<file path="src/rtl/instr_loader.sv">
// Boot loader: assembles a little-endian byte stream into 32-bit words and writes them to the
// instruction memory from address 0, holding the core in reset until done. INSTR_LOADER_CHECKSUM_EN adds an XOR check byte.
module instr_loader #(
  parameter int unsigned ADDR_W = 13
) (
  input  logic        clk_i,
  input  logic        rst_i,
  input  logic        byte_valid_i,
  input  logic [7:0]  byte_i,
  output logic        byte_ready_o,
  input  logic        restart_i,
  output logic        wr_en_o,
  output logic [29:0] wr_addr_o,
  output logic [31:0] wr_data_o,
  output logic        cpu_rst_o,
  output logic        done_o,
  output logic        err_o
);

  localparam int unsigned CNT_W = ADDR_W + 1;
  localparam int unsigned DEPTH = 1 << ADDR_W;

  typedef enum logic [2:0] {
    S_IDLE   = 3'd0,
    S_LEN_LO = 3'd1,
    S_LEN_HI = 3'd2,
    S_DATA   = 3'd3,
`ifdef INSTR_LOADER_CHECKSUM_EN
    S_CHK    = 3'd4,
`endif
    S_DONE   = 3'd5,
    S_ERR    = 3'd6
  } state_e;

  state_e              state_q, state_d;
  logic [7:0]          len_lo_q, len_lo_d;
  logic [ADDR_W-1:0]   last_q, last_d;
  logic [CNT_W-1:0]    word_cnt_q, word_cnt_d;
  logic [1:0]          byte_cnt_q, byte_cnt_d;
  logic [23:0]         asm_q, asm_d;
  logic                rdy_q, rdy_d;
  logic                wr_en_q, wr_en_d;
  logic [ADDR_W-1:0]   wr_addr_q, wr_addr_d;
  logic [31:0]         wr_data_q, wr_data_d;
  logic                cpu_rst_q, cpu_rst_d;
  logic                done_q, done_d;
  logic                err_q, err_d;
`ifdef INSTR_LOADER_CHECKSUM_EN
  logic [7:0]          ck_q, ck_d;
`endif

  logic        accept;
  logic [15:0] len_w;

  // rdy_q always mirrors "state_q is an accepting state"
  assign accept = byte_valid_i && rdy_q;
  assign len_w  = {byte_i, len_lo_q};

  always_comb begin
    state_d    = state_q;
    len_lo_d   = len_lo_q;
    last_d     = last_q;
    word_cnt_d = word_cnt_q;
    byte_cnt_d = byte_cnt_q;
    asm_d      = asm_q;
    wr_en_d    = 1'b0;
    wr_addr_d  = wr_addr_q;
    wr_data_d  = wr_data_q;
`ifdef INSTR_LOADER_CHECKSUM_EN
    ck_d       = ck_q;
`endif
    case (state_q)
      S_IDLE: state_d = S_LEN_LO;
      S_LEN_LO: begin
        if (accept) begin
          len_lo_d = byte_i;
          state_d  = S_LEN_HI;
        end
      end
      S_LEN_HI: begin
        if (accept) begin
          if (len_w == 16'd0 || 32'(len_w) > DEPTH) begin
            state_d = S_ERR;
          end else begin
            last_d     = ADDR_W'(len_w - 16'd1);
            word_cnt_d = '0;
            byte_cnt_d = 2'd0;
            state_d    = S_DATA;
          end
        end
      end
      S_DATA: begin
        if (accept) begin
`ifdef INSTR_LOADER_CHECKSUM_EN
          ck_d = ck_q ^ byte_i;
`endif
          byte_cnt_d = byte_cnt_q + 2'd1;
          case (byte_cnt_q)
            2'd0: asm_d[7:0]   = byte_i;
            2'd1: asm_d[15:8]  = byte_i;
            2'd2: asm_d[23:16] = byte_i;
            default: begin
              wr_en_d    = 1'b1;
              wr_addr_d  = word_cnt_q[ADDR_W-1:0];
              wr_data_d  = {byte_i, asm_q};
              word_cnt_d = word_cnt_q + CNT_W'(1);
              if (word_cnt_q == CNT_W'(last_q)) begin
`ifdef INSTR_LOADER_CHECKSUM_EN
                state_d = S_CHK;
`else
                state_d = S_DONE;
`endif
              end
            end
          endcase
        end
      end
`ifdef INSTR_LOADER_CHECKSUM_EN
      S_CHK: begin
        if (accept) state_d = (byte_i == ck_q) ? S_DONE : S_ERR;
      end
`endif
      S_DONE, S_ERR: begin
        if (restart_i) begin
          word_cnt_d = '0;
          byte_cnt_d = 2'd0;
          asm_d      = '0;
`ifdef INSTR_LOADER_CHECKSUM_EN
          ck_d       = 8'd0;
`endif
          state_d    = S_LEN_LO;
        end
      end
      default: state_d = S_IDLE;
    endcase

    // status outputs are registered decodes of the next state
    rdy_d     = (state_d == S_LEN_LO) || (state_d == S_LEN_HI) || (state_d == S_DATA)
`ifdef INSTR_LOADER_CHECKSUM_EN
                || (state_d == S_CHK)
`endif
                ;
    cpu_rst_d = (state_d != S_DONE);
    done_d    = (state_d == S_DONE);
    err_d     = (state_d == S_ERR);
  end

  always_ff @(posedge clk_i) begin
    if (rst_i) begin
      state_q    <= S_IDLE;
      len_lo_q   <= 8'd0;
      last_q     <= '0;
      word_cnt_q <= '0;
      byte_cnt_q <= 2'd0;
      asm_q      <= 24'd0;
      rdy_q      <= 1'b0;
      wr_en_q    <= 1'b0;
      wr_addr_q  <= '0;
      wr_data_q  <= 32'd0;
      cpu_rst_q  <= 1'b1;
      done_q     <= 1'b0;
      err_q      <= 1'b0;
`ifdef INSTR_LOADER_CHECKSUM_EN
      ck_q       <= 8'd0;
`endif
    end else begin
      state_q    <= state_d;
      len_lo_q   <= len_lo_d;
      last_q     <= last_d;
      word_cnt_q <= word_cnt_d;
      byte_cnt_q <= byte_cnt_d;
      asm_q      <= asm_d;
      rdy_q      <= rdy_d;
      wr_en_q    <= wr_en_d;
      wr_addr_q  <= wr_addr_d;
      wr_data_q  <= wr_data_d;
      cpu_rst_q  <= cpu_rst_d;
      done_q     <= done_d;
      err_q      <= err_d;
`ifdef INSTR_LOADER_CHECKSUM_EN
      ck_q       <= ck_d;
`endif
    end
  end

  assign byte_ready_o = rdy_q;
  assign wr_en_o      = wr_en_q;
  assign wr_addr_o    = {{(30-ADDR_W){1'b0}}, wr_addr_q};
  assign wr_data_o    = wr_data_q;
  assign cpu_rst_o    = cpu_rst_q;
  assign done_o       = done_q;
  assign err_o        = err_q;

endmodule
</file>
<file path="config.mk">
export PLATFORM = asap7
export DESIGN_NAME = instr_loader
export DESIGN_NICKNAME = d
export VERILOG_FILES = /design/src/rtl/instr_loader.sv
export SDC_FILE = /design/constraint.sdc
export NUM_CORES = 1
export LEC_CHECK = 0
export BUFFER_PORTS_ARGS = -buffer_cell BUFx2_ASAP7_75t_R
export CORE_ASPECT_RATIO = 0.9
export CORE_MARGIN = 2
export CORE_UTILIZATION = 30
export CORNER = TC
export DETAILED_ROUTE_END_ITERATION = 10
export PLACE_DENSITY = 0.53
export SLEW_MARGIN = 20
export SYNTH_ARGS = -nofsm -noshare
export SYNTH_HDL_FRONTEND = slang
export SYNTH_SLANG_ARGS = --single-unit
export TNS_END_PERCENT = 1
</file>
<file path="constraint.sdc">
# times in ps, capacitances in fF
create_clock -name clk_i -period 420 [get_ports clk_i]
set_input_delay 126 -clock clk_i [delete_from_list [all_inputs] [get_ports clk_i]]
set_output_delay 126 -clock clk_i [all_outputs]
set_load 2 [all_outputs]
</file>
# After elaboration in Yosys (flattened, before gate mapping)
# Cells that the tools add are included.
[totals]
wordCells = 91
out_inout_bits = 67
register_bits = 114
[op_classes]
add_sub_neg = 3
n_reduce_logical = 20
mux = 26
bitwise_logic = 4
n_eq_ne = 22
n_lt_le_gt_ge = 1
[op_table]
columns = ["op", "count"]
rows = [
  ["$mux W14", 5],
  ["$mux W24", 2],
  ["$pmux W24 S2", 1],
  ["$pmux W14 S3", 1],
  ["$mux W8", 3],
  ["$mux W3", 7],
  ["$gt A16 B14 Y1 const B", 1],
  ["$logic_not A16 Y1", 1],
  ["$ne A2 B2 Y1 const B", 8],
  ["$pmux W3 S5", 1],
  ["$add A14 B1 Y14 const B", 1],
  ["$eq A14 B13 Y1", 1],
  ["$sub A13 B1 Y13 const B", 1],
  ["$eq A3 B2 Y1 const B", 4],
  ["$eq A3 B3 Y1 const B", 4],
  ["$reduce_and A4 Y1", 3],
  ["$mux W2", 4],
  ["$eq A3 B1 Y1 const B", 2],
  ["$pmux W2 S3", 1],
  ["$reduce_and A3 Y1", 2],
  ["$reduce_and A6 Y1", 1],
  ["$reduce_or A3 Y1", 2],
  ["$reduce_and A5 Y1", 1],
  ["$not A1 Y1", 4],
  ["other kinds (13)", 15],
]

# Logic depth before layout (Yosys ltp)
# Gate-level depths: netlist of run 1.
[logic_depth]
depth_word = 8
mapped_depth = 9
mapped_depth_nobuf = 6

# Least setup slack after synthesis of run 1
# OpenSTA, ideal clock, no wires.
[synth_path]
path_kind = "input to register"
from = "input byte_i[0]"
to = "register word_cnt_q[12]"
n_path_buf = 2
arrival_time_ps = 372.5
required_ps = 399.9
cell_stages = 8
setup_slack_ps = 27.4
path_cell_list = "BUFx6f -> OR4x1 -> OR5x1 -> OA211x2 -> OR3x2 -> BUFx6f -> OAI21x1 -> OA211x2"
[synth_via]
elab_chain_len = 4
elab_cells_between_ends = 5
[synth_rtl]
columns = ["item", "line", "text"]
rows = [
  ["start, declared", "9", "input logic [7:0] byte_i,"],
  ["$gt A16 B14 Y1 or $logic_not A16 Y1 (tied branches)", "82", "if (len_w == 16'd0 || 32'(len_w) > DEPTH) begin"],
  ["$logic_or A1 B1 Y1 *", "82", ""],
  ["$ne A2 B2 Y1 (no source line) *", "-", ""],
  ["$reduce_and A6 Y1 (no source line) *", "-", ""],
  ["end signal, assigned", "170", "word_cnt_q <= word_cnt_d;"],
  ["end, declared", "38", "logic [CNT_W-1:0] word_cnt_q, word_cnt_d;"],
]
# Every way passes the cells marked *; elsewhere a longest branch is shown, timed or not.
# A chain may end at the register's enable or synchronous reset.

# Worst setup path in the final report of run 1
[layout_path]
from = "register state_q[0]"
to = "register asm_q[22]"
[layout_via]
elab_chain_len = 4
elab_cells_between_ends = 10
[layout_rtl]
columns = ["item", "line", "text"]
rows = [
  ["start, declared", "35", "state_e state_q, state_d;"],
  ["start signal, assigned", "167", "state_q <= state_d;"],
  ["$eq A3 B3 Y1", "72", "case (state_q)"],
  ["$reduce_or A2 Y1", "72", ""],
  ["$ne A2 B2 Y1 (no source line) or $reduce_bool A2 Y1 (tied branches)", "-", ""],
  ["$reduce_and A4 Y1 (no source line)", "-", ""],
  ["end signal, assigned", "172", "asm_q <= asm_d;"],
  ["end, declared", "40", "logic [23:0] asm_q, asm_d;"],
]
# Several ways; a longest one is shown, not always the timed one.

==> results.tsv, run 1 <==
stage	metric	value	unit
final_layout	fillers	1254	
detailed_routing	via count	5277	
logic_synthesis	Syn Std Cell Area	79.17	um2
worst_setup_path	sum of buffers and inverters on the critical path	1	
die	row count	56	
timing	Setup Total Neg Slack	0	ps
cts	H-tree Lvls	4	
place	# port buffers	61	
final_layout	area delta synth->final	13.06	%
timing	final hold vios	0	
pwr	PwrDens	8288	mW/mm2
logic_synthesis	Synth area leader	DFFHQNx1	
final_layout	Post-Layout Cell Count	785	
worst_setup_path	slowest CP cell	AO32x1	
global_routing	grt ovf	0	
worst_setup_path	kind of cell adding the most delay to the critical path	compound AO/OA/AOI/OAI gates	
logic_synthesis	async set or reset register ratio after synthesis	0	
global_routing	first-pass GRT wire length	2.547	mm
worst_setup_path	crit path max fanout	16	
worst_setup_path	Worst Setup Start Kind	flop	
worst_setup_path	crit path DAT	423	ps
cts	Worst-Skew Late Latency	83	ps
timing	Setup violations, final	0	
global_routing	vias in the first global route	4846	
place	gpl congestion	0.5297	
cts	cts bufs inserted	17	
timing	Worst-Margin Slew	139.3	ps
worst_setup_path	critical path startpoint	state_q[0]	
die	# IOs	79	
timing	clock period minus worst slack	346.6	ps
detailed_routing	DRC viols	0	
timing	Pins Over Slew Limit	0	
final_layout	# diodes	0	
die	Core Box Area	258.0	um2
detailed_routing	Vias/cell	6.722	
final_layout	most frequent cells in the layout	DFFHQNx1, OA211x2, NAND2x1	
timing	Max Fclk	2886	MHz
run	max cap viols	0	
worst_setup_path	max incr delay on CP	91	ps
die	Die Y	19.41	um
global_routing	pin count of the biggest net entering global routing	37	
logic_synthesis	Seq cells post-synth	114	
cts	Clock Path Buffers	2	
die	initial core utilization	0.3068	
logic_synthesis	Post-Syn Instances	611	
timing	unrepaired setup endpoints after global routing	false	
cts	clock-pin transition on the worst setup and hold timing paths	14	ps
die	floorplan die width	21.12	um
detailed_routing	starting DRC count in detailed routing	138	
place	placed insts	754	
final_layout	Layout Utilization	0.3469	
logic_synthesis	dominant cells by area after synthesis	DFFHQNx1, OA211x2, NAND2x1, BUFx2, INVx1	
worst_setup_path	FF-to-FF Start	state_q[0]	
final_layout	share of layout cells above drive strength 1	0.3848	
final_layout	footprint of the multi-input gates	37.82	um2
cts	CTS tree	done	
timing	worst rel slew slack	0.5645	
cts	Hold Buf Count CTS	0	
worst_hold_path	Hold/Removal Path Class	flop to flop	
logic_synthesis	Avg Cell Area, Syn	0.1296	um2
logic_synthesis	post-synth top area share	0.4199	
worst_setup_path	worst-path cell chain	INVx1, AND3x1, AO32x1, NOR2x1, AO21x1, AND2x2	
timing	clk_skew	5.400	ps
cts	Setup Fix Bufs, Post-CTS	0	
timing	Hold Slack	59.10	ps
global_routing	total track usage	0.04800	
final_layout	commonest non-fill, non-tap cell in the layout	DFFHQNx1	
detailed_routing	final wirelength	1.626	mm
detailed_routing	Post-DRT Antenna Nets	0	
cts	clock root buffer	BUFx4	
pwr	peak supply drop	0.002331	V
cts	Post-CTS Resized	0	
worst_hold_path	hold path start	wr_addr_q[0]	
logic_synthesis	Main synth FF type	DFFHQNx1	
pwr	Total Power	0.0007418	W
status	status	finished clean	
logic_synthesis	Synth Warn #	1	
logic_synthesis	sequential area share after synthesis	0.4199	
timing	part of the cycle the worst path needs	0.8251	
place	post-DP HPWL	1.215	mm
pwr	Leak	89.41	nW
worst_setup_path	CP Capture Type	flop	
cts	Sink Count	114	
logic_synthesis	count of cell types in the netlist	35	
final_layout	register area	33.24	um2
worst_setup_path	Crit Path Category	flop to flop	
final_layout	nets@finish	673	
worst_setup_path	Data required, critical path	496	ps
die	Die ar.	410.0	um2
detailed_routing	1st-pass router iterations	4	
detailed_routing	WL per Instance	2.071	um
==> kinds of logic (layout without fill, tap and decap cells) <==
kind of cell	Yosys count	after routing	synth area share
other	1	17	0.0005525
AND/OR/NAND/NOR	179	179	0.2142
XOR/XNOR	17	17	0.03444
AO/OA/AOI/OAI	163	163	0.2291
buffers and inverters	137	183	0.1018
flip-flops	114	114	0.4199
==> layer usage <==
metal | wire, um | vias up | track usage
M2 | 736 | 2854 | 0.1138
M5 | 49 | 2 | 0.01447
M4 | 133 | 59 | 0.02352
M6 | 0 | 0 | 0
M1 | - | 2127 | -
M7 | 0 | - | 0
M3 | 707 | 235 | 0.08430
==> Yosys cell counts, types with 2 or more instances <==
cell type and n:
AND4x1 5, AOI22x1 2, DFFHQNx1 114, OA211x2 85, AOI211x1 2, OR4x1 5, NAND2x1 78, BUFx3 5
XNOR2x2 16, OR2x2 8, NOR2x1 15, INVx2 2, AND3x1 11, OA21x2 13, AOI21x1 13, OR5x1 3
OR3x1 19, NOR3x1 3, NAND3x1 4, AO21x1 30, OAI21x1 12, AND2x2 22, BUFx2 52, BUFx6f 3
INVx1 75, AO32x1 5
==> state kept, by name, summed over array words and instances, names as in the netlist <==
signal / cells
asm_q: 24
byte_cnt_q: 2
byte_ready_o: 1
cpu_rst_o: 1
done_o: 1
err_o: 1
last_q: 13
len_lo_q: 8
state_q: 3
word_cnt_q: 14
wr_addr_q: 13
wr_data_o: 32
wr_en_o: 1
==> through the flow <==
step	worst slack, ps	instance area (um2)
global route	61.36	89.51
finish	73.44	89.51
detailed placement	6.265	84.39
CTS	76.02	89.51
floorplan	27.36	79.87
global placement	8.097	84.39
==> power by group <==
part / switching (W) / internal, W
sequential: 0.00000385 / 0.000327
clock: 0.000136 / 0.000229
combinational: 0.0000265 / 0.0000191
total: 0.000167 / 0.000575
==> final cells by class <==
type / count / share of cell area
Tie cell: 17 / 0.008308
Timing Repair Buffer: 75 / 0.06597
Clock inverter: 6 / 0.005213
Sequential cell: 114 / 0.3714
Clock buffer: 25 / 0.05196
Multi-Input combinational cell: 359 / 0.4225
Inverter: 77 / 0.03812
Tap cell: 112 / 0.03649
==> final timing paths <==
check / slack (ps) / cells past startpoint / end
worst max-delay path: 73 / 6 / asm_q[22]
worst min-delay path: 59 / 1 / wr_addr_q[0]
worst max register to register: 73 / 6 / asm_q[22]
worst min register to register: 59 / 1 / wr_addr_q[0]
(Power assumes the default switching activity.)
==> inputs of run 2 (changes only) <==
--- a/config.mk
+++ b/config.mk
@@ -5,13 +5,14 @@
 export SDC_FILE = /design/constraint.sdc
 export NUM_CORES = 1
 export LEC_CHECK = 0
+export ABC_AREA = 1
 export BUFFER_PORTS_ARGS = -buffer_cell BUFx2_ASAP7_75t_R
 export CORE_ASPECT_RATIO = 0.9
 export CORE_MARGIN = 2
 export CORE_UTILIZATION = 30
 export CORNER = TC
 export DETAILED_ROUTE_END_ITERATION = 10
-export PLACE_DENSITY = 0.53
+export PLACE_DENSITY = 0.54
 export SLEW_MARGIN = 20
 export SYNTH_ARGS = -nofsm -noshare
 export SYNTH_HDL_FRONTEND = slang
==> constraint.sdc (replaced) <==
# times in ps, capacitances in fF
create_clock -name clk_i -period 290 [get_ports clk_i]
set_input_delay 87 -clock clk_i [delete_from_list [all_inputs] [get_ports clk_i]]
set_output_delay 87 -clock clk_i [all_outputs]
set_load 2 [all_outputs]
==> results.tsv, run 2 <==
stage	metric	value	unit
global_routing	first-pass GRT wire length	2.671	mm
logic_synthesis	count leader, synth	DFFHQNx1	
timing	Max Fclk	3557	MHz
cts	clock-pin transition on the worst setup and hold timing paths	15	ps
die	Die Y	19.62	um
detailed_routing	Post-DRT Antenna Nets	0	
final_layout	# diodes	0	
worst_setup_path	Crit Path Category	flop to flop	
logic_synthesis	Synth Warn #	1	
final_layout	Layout Utilization	0.3748	
pwr	fraction of power spent switching nets	0.2143	
final_layout	register area	33.26	um2
worst_setup_path	FF-to-FF Start	state_q[0]	
worst_setup_path	crit path DAT	351	ps
pwr	Total Power	0.001264	W
logic_synthesis	Post-Syn Instances	640	
logic_synthesis	Seq cells post-synth	114	
cts	CTS tree	done	
die	# IOs	79	
run	max cap viols	0	
final_layout	most frequent cells in the layout	DFFHQNx1, OA21x2, INVx1	
cts	cts bufs inserted	17	
logic_synthesis	Syn Std Cell Area	81.37	um2
cts	Clock Path Buffers	2	
detailed_routing	Vias/cell	6.105	
worst_setup_path	critical path startpoint	state_q[0]	
status	status	finished clean	
detailed_routing	starting DRC count in detailed routing	105	
place	gpl congestion	0.5330	
worst_hold_path	Hold Path End	wr_data_o[28]	
timing	Setup violations, final	0	
place	Post-Place Setup Slack	-37.07	ps
pwr	Clk pwr share	0.536	
pwr	power share of the combinational group	0.083	
logic_synthesis	post-synth top area share	0.4085	
timing	Worst-Margin Slew	90.19	ps
die	Die ar.	419.2	um2
detailed_routing	DRC viols	0	
die	initial core utilization	0.3060	
logic_synthesis	Synth area leader	DFFHQNx1	
timing	worst setup margin	8.895	ps
final_layout	footprint of the multi-input gates	38.99	um2
pwr	Pint	0.0009933	W
timing	part of the cycle the worst path needs	0.9693	
logic_synthesis	commonest cells in the netlist	DFFHQNx1, OA21x2, INVx1	
global_routing	total track usage	0.05030	
cts	Worst-Skew Late Latency	86	ps
cts	clock root buffer	BUFx4	
pwr	Leak	107.8	nW
final_layout	commonest non-fill, non-tap cell in the layout	DFFHQNx1	
worst_setup_path	r2r endpoint	asm_q[1]	
worst_hold_path	WHS Path Cells	3	
logic_synthesis	Avg Cell Area, Syn	0.1271	um2
worst_setup_path	CP Capture Type	flop	
worst_setup_path	cell count of the worst reg-to-reg path	9	
worst_setup_path	crit path max fanout	12	
detailed_routing	WL per Instance	1.944	um
timing	final hold vios	0	
worst_hold_path	Hold/Removal Path Class	input pin to flop	
logic_synthesis	count of cell types in the netlist	34	
final_layout	fillers	1326	
timing	Pins Over Slew Limit	0	
pwr	peak supply drop	0.005092	V
timing	clock period minus worst slack	281.1	ps
pwr	Flop pwr share	0.380	
worst_setup_path	Data required, critical path	360	ps
global_routing	grt ovf	0	
logic_synthesis	dominant cells by area after synthesis	DFFHQNx1, OA21x2, INVx1, NAND2x1, AOI21x1	
place	# port buffers	61	
global_routing	vias in the first global route	4999	
pwr	Psw	0.0002709	W
place	post-DP HPWL	1.299	mm
final_layout	area delta synth->final	22.49	%
final_layout	Post-Layout Cell Count	885	
die	row count	57	
timing	unrepaired setup endpoints after global routing	true	
pwr	PwrDens	12690	mW/mm2
cts	H-tree Lvls	4	
final_layout	nets@finish	770	
cts	Hold Buf Count CTS	0	
logic_synthesis	async set or reset register ratio after synthesis	0	
logic_synthesis	Main synth FF type	DFFHQNx1	
worst_hold_path	hold path start	byte_i[4]	
timing	worst rel slew slack	0.7182	
worst_setup_path	Worst Setup Start Kind	flop	
timing	clk_skew	9.244	ps
place	placed insts	849	
die	floorplan die width	21.36	um
detailed_routing	1st-pass router iterations	3	
cts	Sink Count	114	
detailed_routing	final wirelength	1.720	mm
detailed_routing	via count	5403	
final_layout	Largest register FFs	32	
worst_setup_path	Worst R2R Setup Slack	9	ps
global_routing	pin count of the biggest net entering global routing	49	
final_layout	share of layout cells above drive strength 1	0.4682	
die	Core Box Area	265.9	um2
logic_synthesis	sequential area share after synthesis	0.4085	
[run 2: power by group through the flow]
stage                     logic (W)  registers [W]  clock network, W
final                      0.000106       0.000481          0.000678
after global routing       0.000111       0.000480          0.000702
after CTS                  0.000104       0.000481          0.000686
after detailed placement   0.000103       0.000495                 0
after global placement     0.000103       0.000495                 0
after floorplan           0.0000813       0.000495                 0
[run 2: logic make-up (layout without fill, tap and decap cells)]
family,count (synthesis),in the layout,share of synthesized area
DFF,114,114,0.4085
buffers and inverters,162,276,0.1140
AOI/OAI and AO/OA,205,205,0.2627
xor gates and xnor gates,24,24,0.04730
other,1,17,0.0005375
and+or+nand+nor,134,135,0.1670
[run 2: routing by layer]
layer | wire length, um | global-route usage | share of wire | vias to the layer above
M7 | 0 | 0 | 0 | -
M6 | 0 | 0 | 0 | 0
M5 | 43 | 0.01224 | 0.025 | 0
M4 | 124 | 0.02236 | 0.072 | 57
M3 | 731 | 0.08802 | 0.43 | 205
M2 | 820 | 0.1241 | 0.48 | 2888
M1 | - | - | - | 2253
[run 2: worst max-delay path by stage]
| stage | end | slack (ps) | depth (start not counted) |
|---|---|---|---|
| floorplan | word_cnt_q[12] | -5 | 10 |
| global placement | word_cnt_q[13] | -35 | 10 |
| detailed placement | word_cnt_q[13] | -37 | 10 |
| CTS | wr_data_o[18] | 4 | 7 |
| global route | word_cnt_q[13] | -0.05 | 9 |
| finish | asm_q[1] | 9 | 9 |
[run 2: per-stage QoR]
stage	hold slack [ps]	setup TNS (ps)	instance area, um2
after floorplan	51.38	-12.47	82.10
after global placement	53.06	-2112	92.42
after global routing	40.57	-0.05490	99.67
final	45.54	0	99.67
after CTS	43.89	0	99.30
after detailed placement	53.45	-2070	92.42
[run 2: what timing repair did]
item | CTS | global route
gates cloned | 1 | 0
gates resized for setup | 1 | 5
setup endpoints to repair | 5 | 39
setup buffers | 0 | 3
pin swaps | 1 | 9
[run 2: final cells by class]
type | instances | area share
timing repair buffer | 130 | 0.1145
inverter | 114 | 0.05252
tap | 114 | 0.03335
sequential | 114 | 0.3337
multi-input combinational | 364 | 0.3912
clock buffer | 28 | 0.06305
tie | 17 | 0.007461
clock inverter | 4 | 0.004242
[run 2: critical path, stage by stage, from the launching register on]
cell and delay [ps]:
DFFHQNx1 64, INVx1 15, NAND2x1 15, AO21x2 31, OAI22x1 22, BUFx3 24
OR3x1 29, BUFx6f 23, NAND2x1 13, OA211x2 27
==> inputs of run 3 (changes only) <==
--- a/config.mk
+++ b/config.mk
@@ -12,7 +12,7 @@
 export CORE_UTILIZATION = 30
 export CORNER = TC
 export DETAILED_ROUTE_END_ITERATION = 10
-export PLACE_DENSITY = 0.54
+export PLACE_DENSITY = 0.53
 export SLEW_MARGIN = 20
 export SYNTH_ARGS = -nofsm -noshare
 export SYNTH_HDL_FRONTEND = slang
==> constraint.sdc (replaced) <==
# times in ps, capacitances in fF
create_clock -name clk_i -period 262 [get_ports clk_i]
set_input_delay 78.6 -clock clk_i [delete_from_list [all_inputs] [get_ports clk_i]]
set_output_delay 78.6 -clock clk_i [all_outputs]
set_load 2 [all_outputs]
==> results.tsv, run 3 (synthesized netlist as in run 2, its figures left out) <==
stage	metric	value	unit
status	status	finished, violations left	
status	failing checks	setup timing	
die	initial core utilization	0.3060	
timing	Pins Over Slew Limit	0	
global_routing	pin count of the biggest net entering global routing	32	
place	post-DP HPWL	1.357	mm
worst_hold_path	Hold Path End	wr_data_o[31]	
pwr	Total Power	0.001301	W
worst_setup_path	Worst R2R Setup Slack	-25	ps
die	floorplan die width	21.36	um
worst_setup_path	Worst Setup Start Kind	flop	
cts	CTS tree	done	
timing	Max Fclk	3479	MHz
final_layout	fillers	1322	
worst_setup_path	worst-path cell chain	INVx1, NAND2x1, AO21x2, OAI22x1, BUFx3, AO21x1, BUFx6f, NAND2x1, OA211x2	
die	# IOs	79	
worst_setup_path	sum of buffers and inverters on the critical path	3	
detailed_routing	WL per Instance	1.989	um
cts	Setup Fix Bufs, Post-CTS	0	
cts	Hold Buf Count CTS	0	
detailed_routing	starting DRC count in detailed routing	106	
global_routing	total track usage	0.05258	
final_layout	footprint of the multi-input gates	38.99	um2
final_layout	# diodes	0	
worst_setup_path	crit path DAT	357	ps
worst_hold_path	WHS Path Cells	2	
cts	Worst-Skew Late Latency	84	ps
cts	cts bufs inserted	17	
worst_setup_path	CP Capture Type	flop	
final_layout	Post-Layout Cell Count	899	
die	row count	57	
timing	Hold Slack	24.59	ps
worst_setup_path	cell count of the worst reg-to-reg path	9	
timing	worst setup margin	-25.47	ps
die	Die Y	19.62	um
timing	final hold vios	0	
place	# port buffers	61	
timing	Worst-Margin Slew	104.1	ps
final_layout	Largest register FFs	32	
worst_setup_path	most frequent CP cell	NAND2x1	
detailed_routing	DRC viols	0	
place	gpl congestion	0.5460	
worst_setup_path	r2r endpoint	asm_q[9]	
final_layout	area delta synth->final	23.56	%
final_layout	share of layout cells above drive strength 1	0.4777	
run	max cap viols	0	
final_layout	Layout Utilization	0.3781	
worst_setup_path	Crit Path Category	flop to flop	
detailed_routing	1st-pass router iterations	2	
detailed_routing	via count	5540	
global_routing	grt ovf	0	
worst_setup_path	kind of cell adding the most delay to the critical path	compound AO/OA/AOI/OAI gates	
die	Core Box Area	265.9	um2
timing	Setup violations, final	90	
pwr	PwrDens	12940	mW/mm2
timing	worst rel slew slack	0.6747	
final_layout	commonest non-fill, non-tap cell in the layout	DFFHQNx1	
place	Placement Cell Area	93.91	um2
pwr	Leak	110.3	nW
die	Die ar.	419.2	um2
cts	H-tree Lvls	4	
timing	unrepaired setup endpoints after global routing	true	
cts	clock-pin transition on the worst setup and hold timing paths	17	ps
final_layout	most frequent cells in the layout	DFFHQNx1, OA21x2, INVx1	
timing	clock period minus worst slack	287.5	ps
final_layout	register area	33.24	um2
global_routing	vias in the first global route	5103	
worst_setup_path	Data required, critical path	331	ps
worst_setup_path	Levels on crit path	9	
timing	part of the cycle the worst path needs	1.097	
timing	clk_skew	5.708	ps
worst_setup_path	crit path max fanout	16	
detailed_routing	final wirelength	1.788	mm
final_layout	nets@finish	785	
detailed_routing	Post-DRT Antenna Nets	0	
worst_hold_path	hold path start	byte_i[7]	
cts	Clock Path Buffers	2	
place	placed insts	867	
worst_setup_path	slowest CP cell	DFFHQNx1	
global_routing	first-pass GRT wire length	2.787	mm
cts	clock root buffer	BUFx4	
detailed_routing	Vias/cell	6.162	
worst_hold_path	Hold/Removal Path Class	input pin to flop	
worst_setup_path	max incr delay on CP	65	ps
worst_setup_path	FF-to-FF Start	state_q[0]	
cts	Sink Count	114	
pwr	peak supply drop	0.004893	V
final_layout	Design Area, Final	100.5	um2
## run 3: changes by cell type in the layout (fill, tap and decap cells not counted), moves of 2 or more
cell	before	now
BUFx10	21	17
BUFx2	63	43
BUFx24	4	2
BUFx3	53	83
BUFx6f	16	19
INVx3	1	4
INVx6	1	5
## run 3: metal layers
metal  global-route usage  vias up  wire (um)
M3                0.09659      206        803
M6                      0        0          0
M2                 0.1253     2987        815
M5                0.01453        0         48
M7                      0        -          0
M1                      -     2282          -
M4                0.02088       65        120
## run 3: cell type report
| type | instances | share of cell area |
|---|---|---|
| multi-input combinational | 364 | 0.3878 |
| sequential | 114 | 0.3306 |
| timing repair buffer | 145 | 0.1309 |
| inverter | 114 | 0.05235 |
| clock buffer | 21 | 0.04539 |
| tap | 114 | 0.03306 |
| clock inverter | 10 | 0.01247 |
| tie | 17 | 0.007396 |
## run 3: what timing repair did
action / CTS / global route
endpoints found under the hold margin: 0 / 0
pin swaps: 20 / 5
resized for setup: 13 / 20
gates cloned: 1 / 0
setup endpoints to repair: 103 / 122
## run 3: how the worst max path moves through the flow
stage,from,end,slack (ps)
floorplan,len_lo_q[1],word_cnt_q[12],-31
global placement,byte_valid_i,word_cnt_q[3],-54
detailed placement,byte_i[3],word_cnt_q[3],-56
CTS,state_q[0],word_cnt_q[1],-22
global route,state_q[0],word_cnt_q[10],-33
finish,state_q[0],asm_q[9],-25
## run 3: through the flow
stage	worst slack, ps	setup TNS [ps]
2_1_floorplan	-30.74	-1491
3_3_place_gp	-54.05	-3879
3_5_place_dp	-56.22	-3955
4_1_cts	-22.05	-877.5
5_1_grt	-32.52	-1726
6_report	-25.47	-973.3
## run 3: power breakdown
group | total (W) | internal (W) | switching (W) | leakage [nW]
Clock | 0.000647 | 0.000389 | 0.000258 | 8.23
Combinational | 0.000123 | 0.0000606 | 0.0000618 | 77.1
Sequential | 0.000531 | 0.000527 | 0.00000433 | 25.0
Total | 0.00130 | 0.000977 | 0.000324 | 110
